### src/rtl/instr_encoder_loader.sv
// instr_encoder_loader: encodes symbolic RV32I field bundles and writes them
// sequentially into instruction memory over a valid/ready stream.
module instr_encoder_loader #(
    parameter int DEPTH     = 256,
    parameter int ADDR_W    = 8,
    parameter int BASE_ADDR = 0
) (
    input  logic              clk,
    input  logic              rst,
    input  logic              start,
    input  logic              finish,
    input  logic              in_valid,
    output logic              in_ready,
    input  logic [2:0]        cls,
    input  logic [2:0]        funct3,
    input  logic              funct7,
    input  logic [4:0]        rd,
    input  logic [4:0]        rs1,
    input  logic [4:0]        rs2,
    input  logic [20:0]       imm,
    output logic              imem_we,
    output logic [ADDR_W-1:0] imem_addr,
    output logic [31:0]       imem_wdata,
    output logic [ADDR_W:0]   count,
    output logic              busy,
    output logic              full,
    output logic              err
);
    localparam logic [ADDR_W:0]   DEPTH_C = (ADDR_W+1)'(DEPTH);
    localparam logic [ADDR_W-1:0] BASE_C  = ADDR_W'(BASE_ADDR);

    typedef enum logic [1:0] {S_IDLE, S_LOAD, S_DONE, S_FULL} state_t;
    state_t state;
    logic [ADDR_W-1:0] ptr;
    logic [6:0] f7;
    logic [11:0] i12;
    logic [31:0] enc;
    logic illegal, accept;

    assign full     = count == DEPTH_C;
    assign busy     = state == S_LOAD;
    assign in_ready = busy && !full;
    assign accept   = in_valid && in_ready;

    always_comb begin
        f7 = funct7 ? 7'b0100000 : 7'b0000000;
        // shift-immediate forms carry the funct7 pattern in imm[11:5]
        i12 = (funct3 == 3'b001 || funct3 == 3'b101) ? {f7, imm[4:0]} : imm[11:0];
        illegal = cls[2:1] == 2'b11
                || (cls == 3'b100 && funct3[2:1] == 2'b01)
                || (cls == 3'b001 && funct3 == 3'b001 && funct7)
                || (cls == 3'b011 && funct7 && funct3 != 3'b000 && funct3 != 3'b101);
        case (cls)
            3'b000:  enc = {imm[11:0], rs1, funct3, rd, 7'b0000011};
            3'b001:  enc = {i12, rs1, funct3, rd, 7'b0010011};
            3'b010:  enc = {imm[11:5], rs2, rs1, funct3, imm[4:0], 7'b0100011};
            3'b011:  enc = {f7, rs2, rs1, funct3, rd, 7'b0110011};
            3'b100:  enc = {imm[12], imm[10:5], rs2, rs1, funct3, imm[4:1], imm[11], 7'b1100011};
            3'b101:  enc = {imm[20], imm[10:1], imm[11], imm[19:12], rd, 7'b1101111};
            default: enc = '0;
        endcase
    end

    always_ff @(posedge clk or posedge rst) begin
        if (rst) begin
            state      <= S_IDLE;
            ptr        <= BASE_C;
            count      <= '0;
            err        <= 1'b0;
            imem_we    <= 1'b0;
            imem_addr  <= BASE_C;
            imem_wdata <= '0;
        end else begin
            imem_we <= 1'b0;
            if (start) begin
                state     <= S_LOAD;
                ptr       <= BASE_C;
                count     <= '0;
                err       <= 1'b0;
                imem_addr <= BASE_C;
            end else begin
                if (accept && illegal)
                    err <= 1'b1;
                if (accept && !illegal) begin
                    imem_we    <= 1'b1;
                    imem_addr  <= ptr;
                    imem_wdata <= enc;
                    ptr        <= ptr + 1'b1;
                    count      <= count + 1'b1;
                end
                if (accept && !illegal && count == DEPTH_C - 1'b1)
                    state <= S_FULL;
                else if (busy && finish)
                    state <= S_DONE;
            end
        end
    end
endmodule

### config.mk
export PLATFORM = asap7
export DESIGN_NAME = instr_encoder_loader
export DESIGN_NICKNAME = d
export VERILOG_FILES = /design/src/rtl/instr_encoder_loader.sv
export SDC_FILE = /design/constraint.sdc
export NUM_CORES = 1
export LEC_CHECK = 0
export BUFFER_PORTS_ARGS = -buffer_cell BUFx2_ASAP7_75t_R
export CAP_MARGIN = 30
export CORE_MARGIN = 0.5
export CORE_UTILIZATION = 50
export CORNER = TC
export DETAILED_ROUTE_END_ITERATION = 8
export HOLD_SLACK_MARGIN = 12.0
export PLACE_DENSITY_LB_ADDON = 0.08
export SLEW_MARGIN = 10
export SYNTH_ARGS = -nofsm -noshare
export SYNTH_HDL_FRONTEND = slang
export SYNTH_SLANG_ARGS = --single-unit
### constraint.sdc
# times in ps, capacitances in fF
create_clock -name clk -period 500 [get_ports clk]
set_clock_uncertainty 20 [all_clocks]
set_input_delay 50 -clock clk [delete_from_list [all_inputs] [get_ports clk]]
set_output_delay 50 -clock clk [all_outputs]
set_load 1 [all_outputs]
==> impl_metrics.xml, run 1 <==
<?xml version="1.0" encoding="UTF-8"?>
<metrics>
  <group name="logic_synthesis">
    <metric name="ys.flop_type" unit="">DFFASRHQNx1_ASAP7_75t_R</metric>
    <metric name="yosysMostFrequentCell" unit="">INVx1_ASAP7_75t_R</metric>
    <metric name="postSynth.asyncResetShare" unit="%">100.0</metric>
    <metric name="synth_compound_gate_area_share" unit="%">26.28</metric>
    <metric name="synthTopCellsByCount" unit="">INVx1_ASAP7_75t_R, DFFASRHQNx1_ASAP7_75t_R, OA21x2_ASAP7_75t_R</metric>
    <metric name="post_synth_and_or_nand_nor_area_fraction" unit="%">14.77</metric>
    <metric name="post_synth_xor_area_fraction" unit="%">0</metric>
    <metric name="synthesis.area" unit="um^2">45.99</metric>
    <metric name="ys_seq_elements" unit="">59</metric>
    <metric name="main_combinational_cell_family_by_area_after_synthesis" unit="">compound AO/OA/AOI/OAI gates</metric>
    <metric name="postSynthAreaPerCell" unit="um^2">0.1419</metric>
    <metric name="yosys.cell_types.count" unit="">33</metric>
    <metric name="yosys.area.top_type" unit="">DFFASRHQNx1_ASAP7_75t_R</metric>
    <metric name="yosysTopAreaCellShare" unit="%">48.64</metric>
    <metric name="yosys_warnings" unit="">1</metric>
    <metric name="synth-adder-area-share" unit="%">0</metric>
    <metric name="yosysSeqAreaShare" unit="%">48.64</metric>
    <metric name="netlist_instances" unit="">324</metric>
    <metric name="dominant_cells_by_area_after_synthesis" unit="">DFFASRHQNx1_ASAP7_75t_R, INVx1_ASAP7_75t_R, OA21x2_ASAP7_75t_R</metric>
  </group>
  <group name="setup_path">
    <metric name="reg2regPathDepth" unit="">8</metric>
    <metric name="reg2reg_to" unit="">imem_wdata[8]</metric>
    <metric name="list_of_cells_traversed_by_the_critical_path" unit="">AND2x2 &gt; AND5x1 &gt; AO21x1 &gt; OR5x1 &gt; BUFx3 &gt; AO221x1 &gt; BUFx2 &gt; OA21x2</metric>
    <metric name="r2r_start" unit="">count[4]</metric>
    <metric name="cp-endpoint" unit="">imem_wdata[8]</metric>
    <metric name="start_kind" unit="">register</metric>
    <metric name="delay_heaviest_family_cp" unit="">simple AND/OR/NAND/NOR gates</metric>
    <metric name="worst-path-stages" unit="">8</metric>
    <metric name="path_class" unit="">register to register</metric>
    <metric name="cp_slowest_stage_delay" unit="ps">81</metric>
    <metric name="critical_path_peak_fanout" unit="">37</metric>
    <metric name="critical_path.slowest_cell" unit="">DFFASRHQNx1_ASAP7_75t_R</metric>
    <metric name="critPathBufInv" unit="">2</metric>
    <metric name="critical_path.startpoint" unit="">count[4]</metric>
    <metric name="crit_arrival" unit="ps">417</metric>
    <metric name="required_time_at_the_worst_slack_endpoint" unit="ps">524</metric>
    <metric name="kind_of_end_point_of_the_critical_path" unit="">register</metric>
    <metric name="worst-r2r-setup-slack" unit="ps">107</metric>
  </group>
  <group name="pwr">
    <metric name="worst_ir_drop_vdd" unit="uV">1883</metric>
    <metric name="share_clk_of_total_power" unit="%">30.0</metric>
    <metric name="switching_share" unit="%">32.03</metric>
    <metric name="power.internal" unit="W">0.0002347</metric>
    <metric name="power.switching" unit="W">0.0001106</metric>
    <metric name="power" unit="W">0.0003453</metric>
    <metric name="power_density" unit="nW/um^2">5580</metric>
    <metric name="p_comb_share" unit="%">30.0</metric>
    <metric name="sequentialPowerShare" unit="%">40.0</metric>
    <metric name="total_leakage_power" unit="nW">44.04</metric>
  </group>
  <group name="routing">
    <metric name="initialDrtViolationCount" unit="">101</metric>
    <metric name="viasPerCell" unit="">6.341</metric>
    <metric name="detail_route.wl_per_cell" unit="um">1.591</metric>
    <metric name="drcViolationCount" unit="">0</metric>
    <metric name="totalWireLength" unit="um">961</metric>
    <metric name="ant_nets" unit="">0</metric>
    <metric name="vias" unit="">3830</metric>
    <metric name="drt_pre_antenna_iters" unit="">4</metric>
  </group>
  <group name="cts">
    <metric name="post_cts_resized" unit="">0</metric>
    <metric name="cts_made_buffers" unit="">9</metric>
    <metric name="post_cts_hold_buffer_count" unit="">49</metric>
    <metric name="worst_skew_pair.late_latency" unit="ps">62</metric>
    <metric name="numClockSinks" unit="">59</metric>
    <metric name="cts_max_level" unit="">3</metric>
    <metric name="clock_tree_from_tritoncts" unit="">done</metric>
    <metric name="cts_post_setup_buffers_inserted" unit="">0</metric>
    <metric name="cts.path.max_buffers" unit="">2</metric>
    <metric name="root_buffer" unit="">BUFx2_ASAP7_75t_R</metric>
    <metric name="clkSlewWorstSetupHoldPaths" unit="ps">32</metric>
  </group>
  <group name="final_layout">
    <metric name="layout-area-overhead-vs-synth" unit="%">34.56</metric>
    <metric name="final_layout_size_suffix_gt1_share" unit="%">42.51</metric>
    <metric name="antennaDiodeCount" unit="">0</metric>
    <metric name="final_cell_count_no_fill" unit="">604</metric>
    <metric name="fill_cells" unit="">529</metric>
    <metric name="fin_nets" unit="">577</metric>
    <metric name="final_core_util" unit="%">68.90</metric>
  </group>
  <group name="grt">
    <metric name="global_route.usage.total" unit="%">10.65</metric>
    <metric name="pin_count_of_the_biggest_net_entering_global_routing" unit="">60</metric>
    <metric name="overflow" unit="">0</metric>
    <metric name="grt_pass1_wl" unit="um">1544</metric>
    <metric name="first_global_vias" unit="">3561</metric>
  </group>
  <group name="floorplanning">
    <metric name="die_y" unit="um">10.59</metric>
    <metric name="top_level_ports" unit="">102</metric>
    <metric name="floorplan.rows" unit="">35</metric>
    <metric name="core_area" unit="um^2">89.81</metric>
    <metric name="width_of_the_die" unit="um">10.59</metric>
    <metric name="start_util" unit="%">51.20</metric>
    <metric name="die-area" unit="um^2">112.1</metric>
  </group>
  <group name="placement">
    <metric name="gpl.final_weighted_congestion" unit="">0.5206</metric>
    <metric name="port_buffers" unit="">101</metric>
    <metric name="post-place-ws" unit="ps">121.2</metric>
    <metric name="placed_cells" unit="">537</metric>
    <metric name="dp.final_hpwl" unit="um">673.9</metric>
  </group>
  <group name="sta">
    <metric name="hold_viol_final" unit="">0</metric>
    <metric name="worst_slew_pin_slew" unit="ps">257.7</metric>
    <metric name="fmax" unit="MHz">2547</metric>
    <metric name="slew_violations" unit="">0</metric>
    <metric name="period_share" unit="%">78.53</metric>
    <metric name="unrepaired_setup_endpoints_after_global_routing" unit="">no</metric>
    <metric name="final_period_minus_worst_setup_slack" unit="ps">392.7</metric>
    <metric name="final_critical_path_setup_slack" unit="ps">107.3</metric>
    <metric name="tns" unit="ps">0</metric>
    <metric name="worst_max_slew_margin_expressed_relative_to_the_limit" unit="%">19.46</metric>
    <metric name="final-setup-viol-count" unit="">0</metric>
  </group>
  <group name="run">
    <metric name="maxCapViolCount" unit="">0</metric>
  </group>
  <group name="worst_hold_path">
    <metric name="worstHoldPathCells" unit="">5</metric>
    <metric name="hold_path.class" unit="">input pin to register</metric>
  </group>
  <group name="status">
    <metric name="run_status" unit="">finished clean</metric>
  </group>
</metrics>
how the worst min path moves through the flow:
stage	slack [ps]	from	end
after floorplan	25	start	err
after global placement	36	imem_wdata[1]	imem_wdata[1]
after detailed placement	36	imem_wdata[1]	imem_wdata[1]
after CTS	13	start	count[4]
after global routing	14	imm[0]	imem_wdata[20]
final	19	imm[0]	imem_wdata[20]
worst min-delay path: stages:
cell and delay, ps:
BUFx2_ASAP7_75t_R 16, NOR2x1_ASAP7_75t_R 9, OR3x1_ASAP7_75t_R 14, OA211x2_ASAP7_75t_R 22, AOI21x1_ASAP7_75t_R 8
logic make-up after synthesis:
| logic type | count (synthesis) |
|---|---|
| AOI/OAI and AO/OA | 102 |
| other | 1 |
| buffers and inverters | 87 |
| and+or+nand+nor | 75 |
| DFF | 59 |
placed cells by master (no fill, tap or decap), types with 7 or more instances in the layout:
cell type | Yosys | final
OAI22x1_ASAP7_75t_R | 7 | 7
OR3x1_ASAP7_75t_R | 15 | 15
AO21x1_ASAP7_75t_R | 20 | 20
TIEHIx1_ASAP7_75t_R | 1 | 59
BUFx2_ASAP7_75t_R | 9 | 162
OAI21x1_ASAP7_75t_R | 9 | 9
INVx1_ASAP7_75t_R | 66 | 65
AND3x1_ASAP7_75t_R | 19 | 19
DFFASRHQNx1_ASAP7_75t_R | 59 | 59
AND2x2_ASAP7_75t_R | 9 | 9
AO221x1_ASAP7_75t_R | 17 | 17
NOR2x1_ASAP7_75t_R | 7 | 7
OA211x2_ASAP7_75t_R | 8 | 8
OA21x2_ASAP7_75t_R | 28 | 28
NAND2x1_ASAP7_75t_R | 12 | 12
layer usage:
metal | wire length (um) | track usage (%) | up-vias
M3 | 475 | 21.38 | 263
M4 | 91 | 3.491 | 62
M2 | 344 | 23.65 | 2052
M1 | - | - | 1453
M7 | 0 | 0 | -
M6 | 0 | 0 | 0
M5 | 51 | 3.804 | 0
per-stage QoR:
stage | cell area (um^2) | hold slack [ps]
after global placement | 56.50 | 36.18
after global routing | 61.88 | 14.37
after CTS | 61.73 | 12.54
final | 61.88 | 18.58
after detailed placement | 56.50 | 36.12
after floorplan | 48.52 | 24.61
cell type report:
| class | instances | area, um^2 | share of cell area, % |
|---|---|---|---|
| sequential | 59 | 22.37 | 36.15 |
| multi-input combinational | 177 | 18.88 | 30.51 |
| timing repair buffer | 154 | 11.26 | 18.19 |
| inverter | 69 | 3.091 | 4.995 |
| tie | 59 | 2.581 | 4.171 |
| tap | 70 | 2.041 | 3.299 |
| clock buffer | 14 | 1.487 | 2.403 |
| clock inverter | 2 | 0.1750 | 0.2828 |
registers in the layout, indices dropped and copies added (netlist names):
| signal | cells |
|---|---|
| imem_wdata | 30 |
| count | 9 |
| imem_addr | 8 |
| ptr | 8 |
| state | 2 |
| err | 1 |
| imem_we | 1 |
power by group through the flow:
stage | Clock (W) | Sequential, W | Combinational (W)
after detailed placement | 0 | 0.000142 | 0.0000971
after CTS | 0.000104 | 0.000138 | 0.000103
after floorplan | 0 | 0.000140 | 0.0000640
final | 0.000104 | 0.000138 | 0.000104
after global routing | 0.000109 | 0.000139 | 0.000109
after global placement | 0 | 0.000141 | 0.0000965
Note: power is estimated with default switching activity, not from simulation.
==> run 2, diff against run 1 <==
Settings changed: CORE_UTILIZATION 50 to 48.
Clock period 500 ps to 350 ps, I/O delays scaled along.
==> run 2 against run 1 <==
  * Via count up 9.0%
  * Setup slack got worse by 100 ps
  * Cell area rose by 8.0%
  * Hold slack got worse by 4.1 ps
  * Largest power group unchanged
  * Highest routed layer unchanged
  * Clock power is 23% higher
  * Core utilization grew 1.9 points
  * Critical endpoint is now state[1]
==> impl_metrics.xml, run 2 (synthesis gave the netlist of run 1 again) <==
<?xml version="1.0" encoding="UTF-8"?>
<metrics>
  <group name="final_layout">
    <metric name="largest-register" unit="">imem_wdata</metric>
    <metric name="multiInputGateArea" unit="um^2">18.88</metric>
    <metric name="layout.cells.most_common_list" unit="">BUFx2_ASAP7_75t_R, INVx1_ASAP7_75t_R, DFFASRHQNx1_ASAP7_75t_R, TIEHIx1_ASAP7_75t_R, OA21x2_ASAP7_75t_R</metric>
    <metric name="layout_top_registers" unit="">imem_wdata (30), count (9)</metric>
    <metric name="seq_area" unit="um^2">22.37</metric>
    <metric name="layout-area-overhead-vs-synth" unit="%">45.37</metric>
    <metric name="antennaDiodeCount" unit="">0</metric>
    <metric name="final_common_cell" unit="">BUFx2_ASAP7_75t_R</metric>
    <metric name="final_cell_count_no_fill" unit="">670</metric>
    <metric name="final_layout_size_suffix_gt1_share" unit="%">48.66</metric>
    <metric name="largest_register_ffs" unit="">30</metric>
    <metric name="fin_nets" unit="">641</metric>
    <metric name="fill_cells" unit="">507</metric>
  </group>
  <group name="cts">
    <metric name="clock_tree_from_tritoncts" unit="">done</metric>
    <metric name="clkSlewWorstSetupHoldPaths" unit="ps">33</metric>
    <metric name="cts_max_level" unit="">3</metric>
    <metric name="cts.path.max_buffers" unit="">2</metric>
    <metric name="cts_made_buffers" unit="">9</metric>
    <metric name="numClockSinks" unit="">59</metric>
    <metric name="worst_skew_pair.late_latency" unit="ps">64</metric>
    <metric name="root_buffer" unit="">BUFx2_ASAP7_75t_R</metric>
  </group>
  <group name="sta">
    <metric name="tns" unit="ps">0</metric>
    <metric name="slew_violations" unit="">0</metric>
    <metric name="worst_slew_pin_slew" unit="ps">129.2</metric>
    <metric name="hold_viol_final" unit="">0</metric>
    <metric name="final-setup-viol-count" unit="">0</metric>
    <metric name="period_share" unit="%">98.06</metric>
    <metric name="fmax" unit="MHz">2914</metric>
    <metric name="unrepaired_setup_endpoints_after_global_routing" unit="">no</metric>
    <metric name="final_period_minus_worst_setup_slack" unit="ps">343.2</metric>
    <metric name="worst_max_slew_margin_expressed_relative_to_the_limit" unit="%">59.64</metric>
  </group>
  <group name="setup_path">
    <metric name="path_class" unit="">register to register</metric>
    <metric name="required_time_at_the_worst_slack_endpoint" unit="ps">376</metric>
    <metric name="critical_path_peak_fanout" unit="">5</metric>
    <metric name="cp_common_cell" unit="">OR3x1_ASAP7_75t_R</metric>
    <metric name="kind_of_end_point_of_the_critical_path" unit="">register</metric>
    <metric name="critical_path.slowest_cell" unit="">DFFASRHQNx1_ASAP7_75t_R</metric>
    <metric name="reg2reg_to" unit="">state[1]</metric>
    <metric name="crit_arrival" unit="ps">369</metric>
    <metric name="start_kind" unit="">register</metric>
    <metric name="list_of_cells_traversed_by_the_critical_path" unit="">OR3x1 &gt; OR2x2 &gt; OR3x1 &gt; OR3x1 &gt; OR3x1 &gt; AOI21x1 &gt; BUFx2</metric>
    <metric name="cp_slowest_stage_delay" unit="ps">81</metric>
    <metric name="cp-endpoint" unit="">state[1]</metric>
    <metric name="r2r_start" unit="">count[0]</metric>
    <metric name="worst-r2r-setup-slack" unit="ps">7</metric>
    <metric name="critical_path.startpoint" unit="">count[0]</metric>
    <metric name="reg2regPathDepth" unit="">7</metric>
  </group>
  <group name="grt">
    <metric name="global_route.usage.total" unit="%">11.60</metric>
    <metric name="first_global_vias" unit="">3852</metric>
    <metric name="overflow" unit="">0</metric>
    <metric name="pin_count_of_the_biggest_net_entering_global_routing" unit="">38</metric>
    <metric name="grt_pass1_wl" unit="um">1698</metric>
  </group>
  <group name="worst_hold_path">
    <metric name="hold_path.class" unit="">input pin to register</metric>
  </group>
  <group name="routing">
    <metric name="vias" unit="">4175</metric>
    <metric name="initialDrtViolationCount" unit="">118</metric>
    <metric name="drcViolationCount" unit="">0</metric>
    <metric name="viasPerCell" unit="">6.231</metric>
    <metric name="detail_route.wl_per_cell" unit="um">1.609</metric>
    <metric name="ant_nets" unit="">0</metric>
    <metric name="drt_pre_antenna_iters" unit="">4</metric>
    <metric name="totalWireLength" unit="um">1078</metric>
  </group>
  <group name="pwr">
    <metric name="worst_ir_drop_vdd" unit="uV">3175</metric>
    <metric name="total_leakage_power" unit="nW">50.36</metric>
    <metric name="power_density" unit="nW/um^2">7288</metric>
  </group>
  <group name="floorplanning">
    <metric name="floorplan.rows" unit="">36</metric>
    <metric name="start_util" unit="%">48.67</metric>
    <metric name="die_y" unit="um">10.79</metric>
    <metric name="top_level_ports" unit="">102</metric>
    <metric name="core_area" unit="um^2">94.48</metric>
    <metric name="die-area" unit="um^2">116.4</metric>
    <metric name="width_of_the_die" unit="um">10.79</metric>
  </group>
  <group name="placement">
    <metric name="port_buffers" unit="">101</metric>
    <metric name="placed_cells" unit="">555</metric>
    <metric name="gpl.final_weighted_congestion" unit="">0.5386</metric>
    <metric name="dp.final_hpwl" unit="um">716.4</metric>
  </group>
  <group name="run">
    <metric name="maxCapViolCount" unit="">0</metric>
  </group>
  <group name="status">
    <metric name="run_status" unit="">finished clean</metric>
  </group>
</metrics>
run 2: changes by cell type in the layout (fill, tap and decap cells not counted), sizes merged:
cell,previous run,this run
INV,71,74
BUF,168,229
run 2: how the worst min path moves through the flow:
stage,start,cells after the start,to
after floorplan,start,1,err
after global placement,imem_wdata[1],1,imem_wdata[1]
after detailed placement,imem_wdata[1],1,imem_wdata[1]
after CTS,cls[2],5,imem_wdata[4]
after global routing,imm[9],5,imem_wdata[29]
final,imm[6],5,imem_wdata[26]
run 2: timing repair:
action,4_1_cts,5_1_grt
gates resized for setup,0,1
setup buffers,0,2
endpoints found under the hold margin,57,2
endpoints found under the setup margin,0,7
hold buffers,94,2
run 2: where the power goes:
part | switching, W | leakage [nW] | internal, W
Sequential | 0.0000113 | 9.50 | 0.000186
Combinational | 0.0000765 | 39.4 | 0.0000858
Clock | 0.0000804 | 1.50 | 0.0000476
Total | 0.000168 | 50.4 | 0.000319
run 2: per-stage QoR:
stage	utilization (%)	power [W]	hold slack [ps]	cell area (um^2)	setup WS [ps]
after detailed placement	61.53	0.0003444	35.84	58.13	17.86
after CTS	70.23	0.0004851	12.16	66.35	7.372
final	70.76	0.0004872	14.52	66.85	6.784
after floorplan	-	0.0002914	9.614	48.52	0.6941
after global placement	61.53	0.0003429	35.94	58.13	22.17
after global routing	70.76	0.0005037	11.98	66.85	0.5746
run 2: critical path, delay by kind of cell, from the launching register on:
kind	cells	cell delay, ps
flops	1	81
buf+inv	1	19
compound gates	1	14
simple gates	5	191
run 2: layout make-up:
cell class	count	share of cell area (%)
clock buffers	11	1.396
clock inverters	5	0.6543
inverters	69	4.646
multi-input cells	177	28.24
flip-flops and latches	59	33.46
well taps	72	3.141
tie cells	59	3.860
repair buffers	218	24.60
run 2: per-layer routing:
metal	track usage, %	part of all wire, %	up-vias	wire (um)
M4	2.429	9.6	72	104
M6	0	0	0	0
M5	4.287	5.4	0	58
M1	-	-	1581	-
M2	26.89	35	2213	381
M3	23.43	49	309	533
M7	0	0	-	0
==> run 3, diff against run 2 <==
Settings changed: CTS_BUF_LIST from default to BUFx8_ASAP7_75t_R BUFx16f_ASAP7_75t_R, RECOVER_POWER from default to 25.
==> run 3 against run 2 <==
  * Critical endpoint is now imem_wdata[10]
  * Clock power up 40%
  * Die area did not move
  * Largest cell class unchanged
  * Critical path type unchanged
  * Count of clock-buffer cells in the layout decreased by 2
==> impl_metrics.xml, run 3 (synthesis gave the netlist of run 1 again) <==
<?xml version="1.0" encoding="UTF-8"?>
<metrics>
  <group name="status">
    <metric name="run_status" unit="">finished clean</metric>
  </group>
  <group name="setup_path">
    <metric name="path_class" unit="">register to register</metric>
    <metric name="reg2reg_to" unit="">imem_wdata[10]</metric>
    <metric name="worst-r2r-setup-slack" unit="ps">13</metric>
    <metric name="critical_path_peak_fanout" unit="">19</metric>
    <metric name="required_time_at_the_worst_slack_endpoint" unit="ps">377</metric>
    <metric name="start_kind" unit="">register</metric>
    <metric name="r2r_start" unit="">count[3]</metric>
    <metric name="kind_of_end_point_of_the_critical_path" unit="">register</metric>
    <metric name="reg2regPathDepth" unit="">8</metric>
    <metric name="crit_arrival" unit="ps">364</metric>
  </group>
  <group name="final_layout">
    <metric name="largest_register_ffs" unit="">30</metric>
    <metric name="layout-area-overhead-vs-synth" unit="%">38.84</metric>
    <metric name="final_core_util" unit="%">67.58</metric>
    <metric name="layout_top_registers" unit="">imem_wdata (30), count (9)</metric>
    <metric name="fill_cells" unit="">554</metric>
    <metric name="antennaDiodeCount" unit="">0</metric>
    <metric name="fin_nets" unit="">592</metric>
    <metric name="layout.cells.most_common_list" unit="">BUFx2_ASAP7_75t_R, INVx1_ASAP7_75t_R, DFFASRHQNx1_ASAP7_75t_R, TIEHIx1_ASAP7_75t_R, OA21x2_ASAP7_75t_R</metric>
    <metric name="multiInputGateArea" unit="um^2">18.88</metric>
    <metric name="final_common_cell" unit="">BUFx2_ASAP7_75t_R</metric>
    <metric name="seq_area" unit="um^2">22.37</metric>
    <metric name="final_cell_count_no_fill" unit="">621</metric>
    <metric name="largest-register" unit="">imem_wdata</metric>
    <metric name="final_layout_size_suffix_gt1_share" unit="%">43.72</metric>
  </group>
  <group name="floorplanning">
    <metric name="die_y" unit="um">10.79</metric>
    <metric name="die-area" unit="um^2">116.4</metric>
    <metric name="top_level_ports" unit="">102</metric>
    <metric name="core_area" unit="um^2">94.48</metric>
    <metric name="floorplan.rows" unit="">36</metric>
    <metric name="width_of_the_die" unit="um">10.79</metric>
    <metric name="start_util" unit="%">48.67</metric>
  </group>
  <group name="pwr">
    <metric name="power.internal" unit="W">0.0003612</metric>
    <metric name="power.switching" unit="W">0.0001680</metric>
    <metric name="p_comb_share" unit="%">28.6</metric>
    <metric name="sequentialPowerShare" unit="%">37.5</metric>
    <metric name="share_clk_of_total_power" unit="%">33.9</metric>
    <metric name="total_leakage_power" unit="nW">47.79</metric>
    <metric name="worst_ir_drop_vdd" unit="uV">3369</metric>
    <metric name="power_density" unit="nW/um^2">8290</metric>
    <metric name="switching_share" unit="%">31.75</metric>
  </group>
  <group name="cts">
    <metric name="root_buffer" unit="">BUFx8_ASAP7_75t_R</metric>
    <metric name="cts.path.max_buffers" unit="">2</metric>
    <metric name="cts_made_buffers" unit="">9</metric>
    <metric name="cts_max_level" unit="">3</metric>
    <metric name="worst_skew_pair.late_latency" unit="ps">53</metric>
    <metric name="clkSlewWorstSetupHoldPaths" unit="ps">15</metric>
    <metric name="clock_tree_from_tritoncts" unit="">done</metric>
    <metric name="numClockSinks" unit="">59</metric>
  </group>
  <group name="routing">
    <metric name="drt_pre_antenna_iters" unit="">4</metric>
    <metric name="wirelength_m2" unit="um">367</metric>
    <metric name="m4RoutedLength" unit="um">86</metric>
    <metric name="route.top_layer_used" unit="">M5</metric>
    <metric name="initialDrtViolationCount" unit="">106</metric>
    <metric name="ant_nets" unit="">0</metric>
    <metric name="totalWireLength" unit="um">998</metric>
    <metric name="vias" unit="">3891</metric>
    <metric name="drcViolationCount" unit="">0</metric>
    <metric name="m3RoutedLength" unit="um">490</metric>
    <metric name="viasPerCell" unit="">6.266</metric>
    <metric name="detail_route.wl_per_cell" unit="um">1.607</metric>
  </group>
  <group name="run">
    <metric name="maxCapViolCount" unit="">0</metric>
  </group>
  <group name="sta">
    <metric name="unrepaired_setup_endpoints_after_global_routing" unit="">no</metric>
    <metric name="tns" unit="ps">0</metric>
    <metric name="period_share" unit="%">96.29</metric>
    <metric name="final-setup-viol-count" unit="">0</metric>
    <metric name="finalHoldWorstSlack" unit="ps">12.84</metric>
    <metric name="hold_viol_final" unit="">0</metric>
    <metric name="final_critical_path_setup_slack" unit="ps">12.98</metric>
    <metric name="fmax" unit="MHz">2967</metric>
    <metric name="slew_violations" unit="">0</metric>
    <metric name="worst_max_slew_margin_expressed_relative_to_the_limit" unit="%">24.28</metric>
    <metric name="worst_slew_pin_slew" unit="ps">242.3</metric>
    <metric name="final_period_minus_worst_setup_slack" unit="ps">337.0</metric>
  </group>
  <group name="placement">
    <metric name="port_buffers" unit="">101</metric>
    <metric name="placed_cells" unit="">555</metric>
    <metric name="post-place-ws" unit="ps">17.86</metric>
    <metric name="dp.final_hpwl" unit="um">716.4</metric>
    <metric name="gpl.final_weighted_congestion" unit="">0.5386</metric>
  </group>
  <group name="grt">
    <metric name="global_route.usage.total" unit="%">10.87</metric>
    <metric name="grt_pass1_wl" unit="um">1592</metric>
    <metric name="overflow" unit="">0</metric>
    <metric name="pin_count_of_the_biggest_net_entering_global_routing" unit="">38</metric>
    <metric name="first_global_vias" unit="">3650</metric>
  </group>
  <group name="worst_hold_path">
    <metric name="hold_end" unit="">imem_wdata[26]</metric>
    <metric name="worstHoldPathCells" unit="">4</metric>
    <metric name="min_from" unit="">imm[6]</metric>
    <metric name="hold_path.class" unit="">input pin to register</metric>
  </group>
</metrics>
run 3: changes by cell type in the layout (fill, tap and decap cells not counted):
cell                change
BUFx10_ASAP7_75t_R      -1
BUFx2_ASAP7_75t_R      -56
BUFx3_ASAP7_75t_R       -1
BUFx6f_ASAP7_75t_R      -2
BUFx8_ASAP7_75t_R       +9
INVx1_ASAP7_75t_R       +2
run 3: what timing repair did:
item                                   CTS  global route
resized for setup                        0             1
setup endpoints to repair                0             2
endpoints found under the hold margin   54             1
hold buffers                            48             1
setup buffers                            0             0
run 3: layout make-up:
| class | instances | share of cell area [%] |
|---|---|---|
| clock buffers | 9 | 2.466 |
| clock inverters | 7 | 0.8449 |
| inverters | 69 | 4.841 |
| multi-input cells | 177 | 29.57 |
| flip-flops and latches | 59 | 35.03 |
| well taps | 72 | 3.288 |
| tie cells | 59 | 4.042 |
| repair buffers | 169 | 19.91 |
run 3: power by group through the flow:
stage | Combinational [W] | Sequential (W) | Clock [W]
finish | 0.000151 | 0.000199 | 0.000179
global route | 0.000160 | 0.000200 | 0.000187
CTS | 0.000151 | 0.000199 | 0.000180
detailed placement | 0.000142 | 0.000202 | 0
global placement | 0.000141 | 0.000202 | 0
floorplan | 0.0000915 | 0.000200 | 0
run 3: how the worst max path moves through the flow:
stage / start / to / slack [ps] / cells past startpoint
floorplan: count[4] / ptr[3] / 0.7 / 8
global placement: count[0] / state[0] / 22 / 6
detailed placement: count[4] / imem_addr[4] / 18 / 6
CTS: count[3] / imem_wdata[17] / 10 / 8
global route: count[3] / imem_wdata[10] / 3 / 8
finish: count[3] / imem_wdata[10] / 13 / 8
run 3: through the flow:
stage,cell area (um^2),total power [W]
6_report,63.85,0.0005293
5_1_grt,63.85,0.0005475
4_1_cts,63.74,0.0005300
3_5_place_dp,58.13,0.0003444
3_3_place_gp,58.13,0.0003429
2_1_floorplan,48.52,0.0002914
run 3: worst max-delay path, cell delays in order (launching register included):
cell	delay, ps
DFFASRHQNx1_ASAP7_75t_R	60
AND2x2_ASAP7_75t_R	26
AND5x1_ASAP7_75t_R	26
AO21x1_ASAP7_75t_R	29
OR5x1_ASAP7_75t_R	58
BUFx10_ASAP7_75t_R	38
AO221x1_ASAP7_75t_R	34
BUFx2_ASAP7_75t_R	21
OA21x2_ASAP7_75t_R	17
run 3: routing by layer:
metal  vias up  GRT usage (%)
M1        1483              -
M2        2079          25.34
M3         252          21.46
M4          77          2.607
M5           0          4.139
M6           0              0
M7           -              0
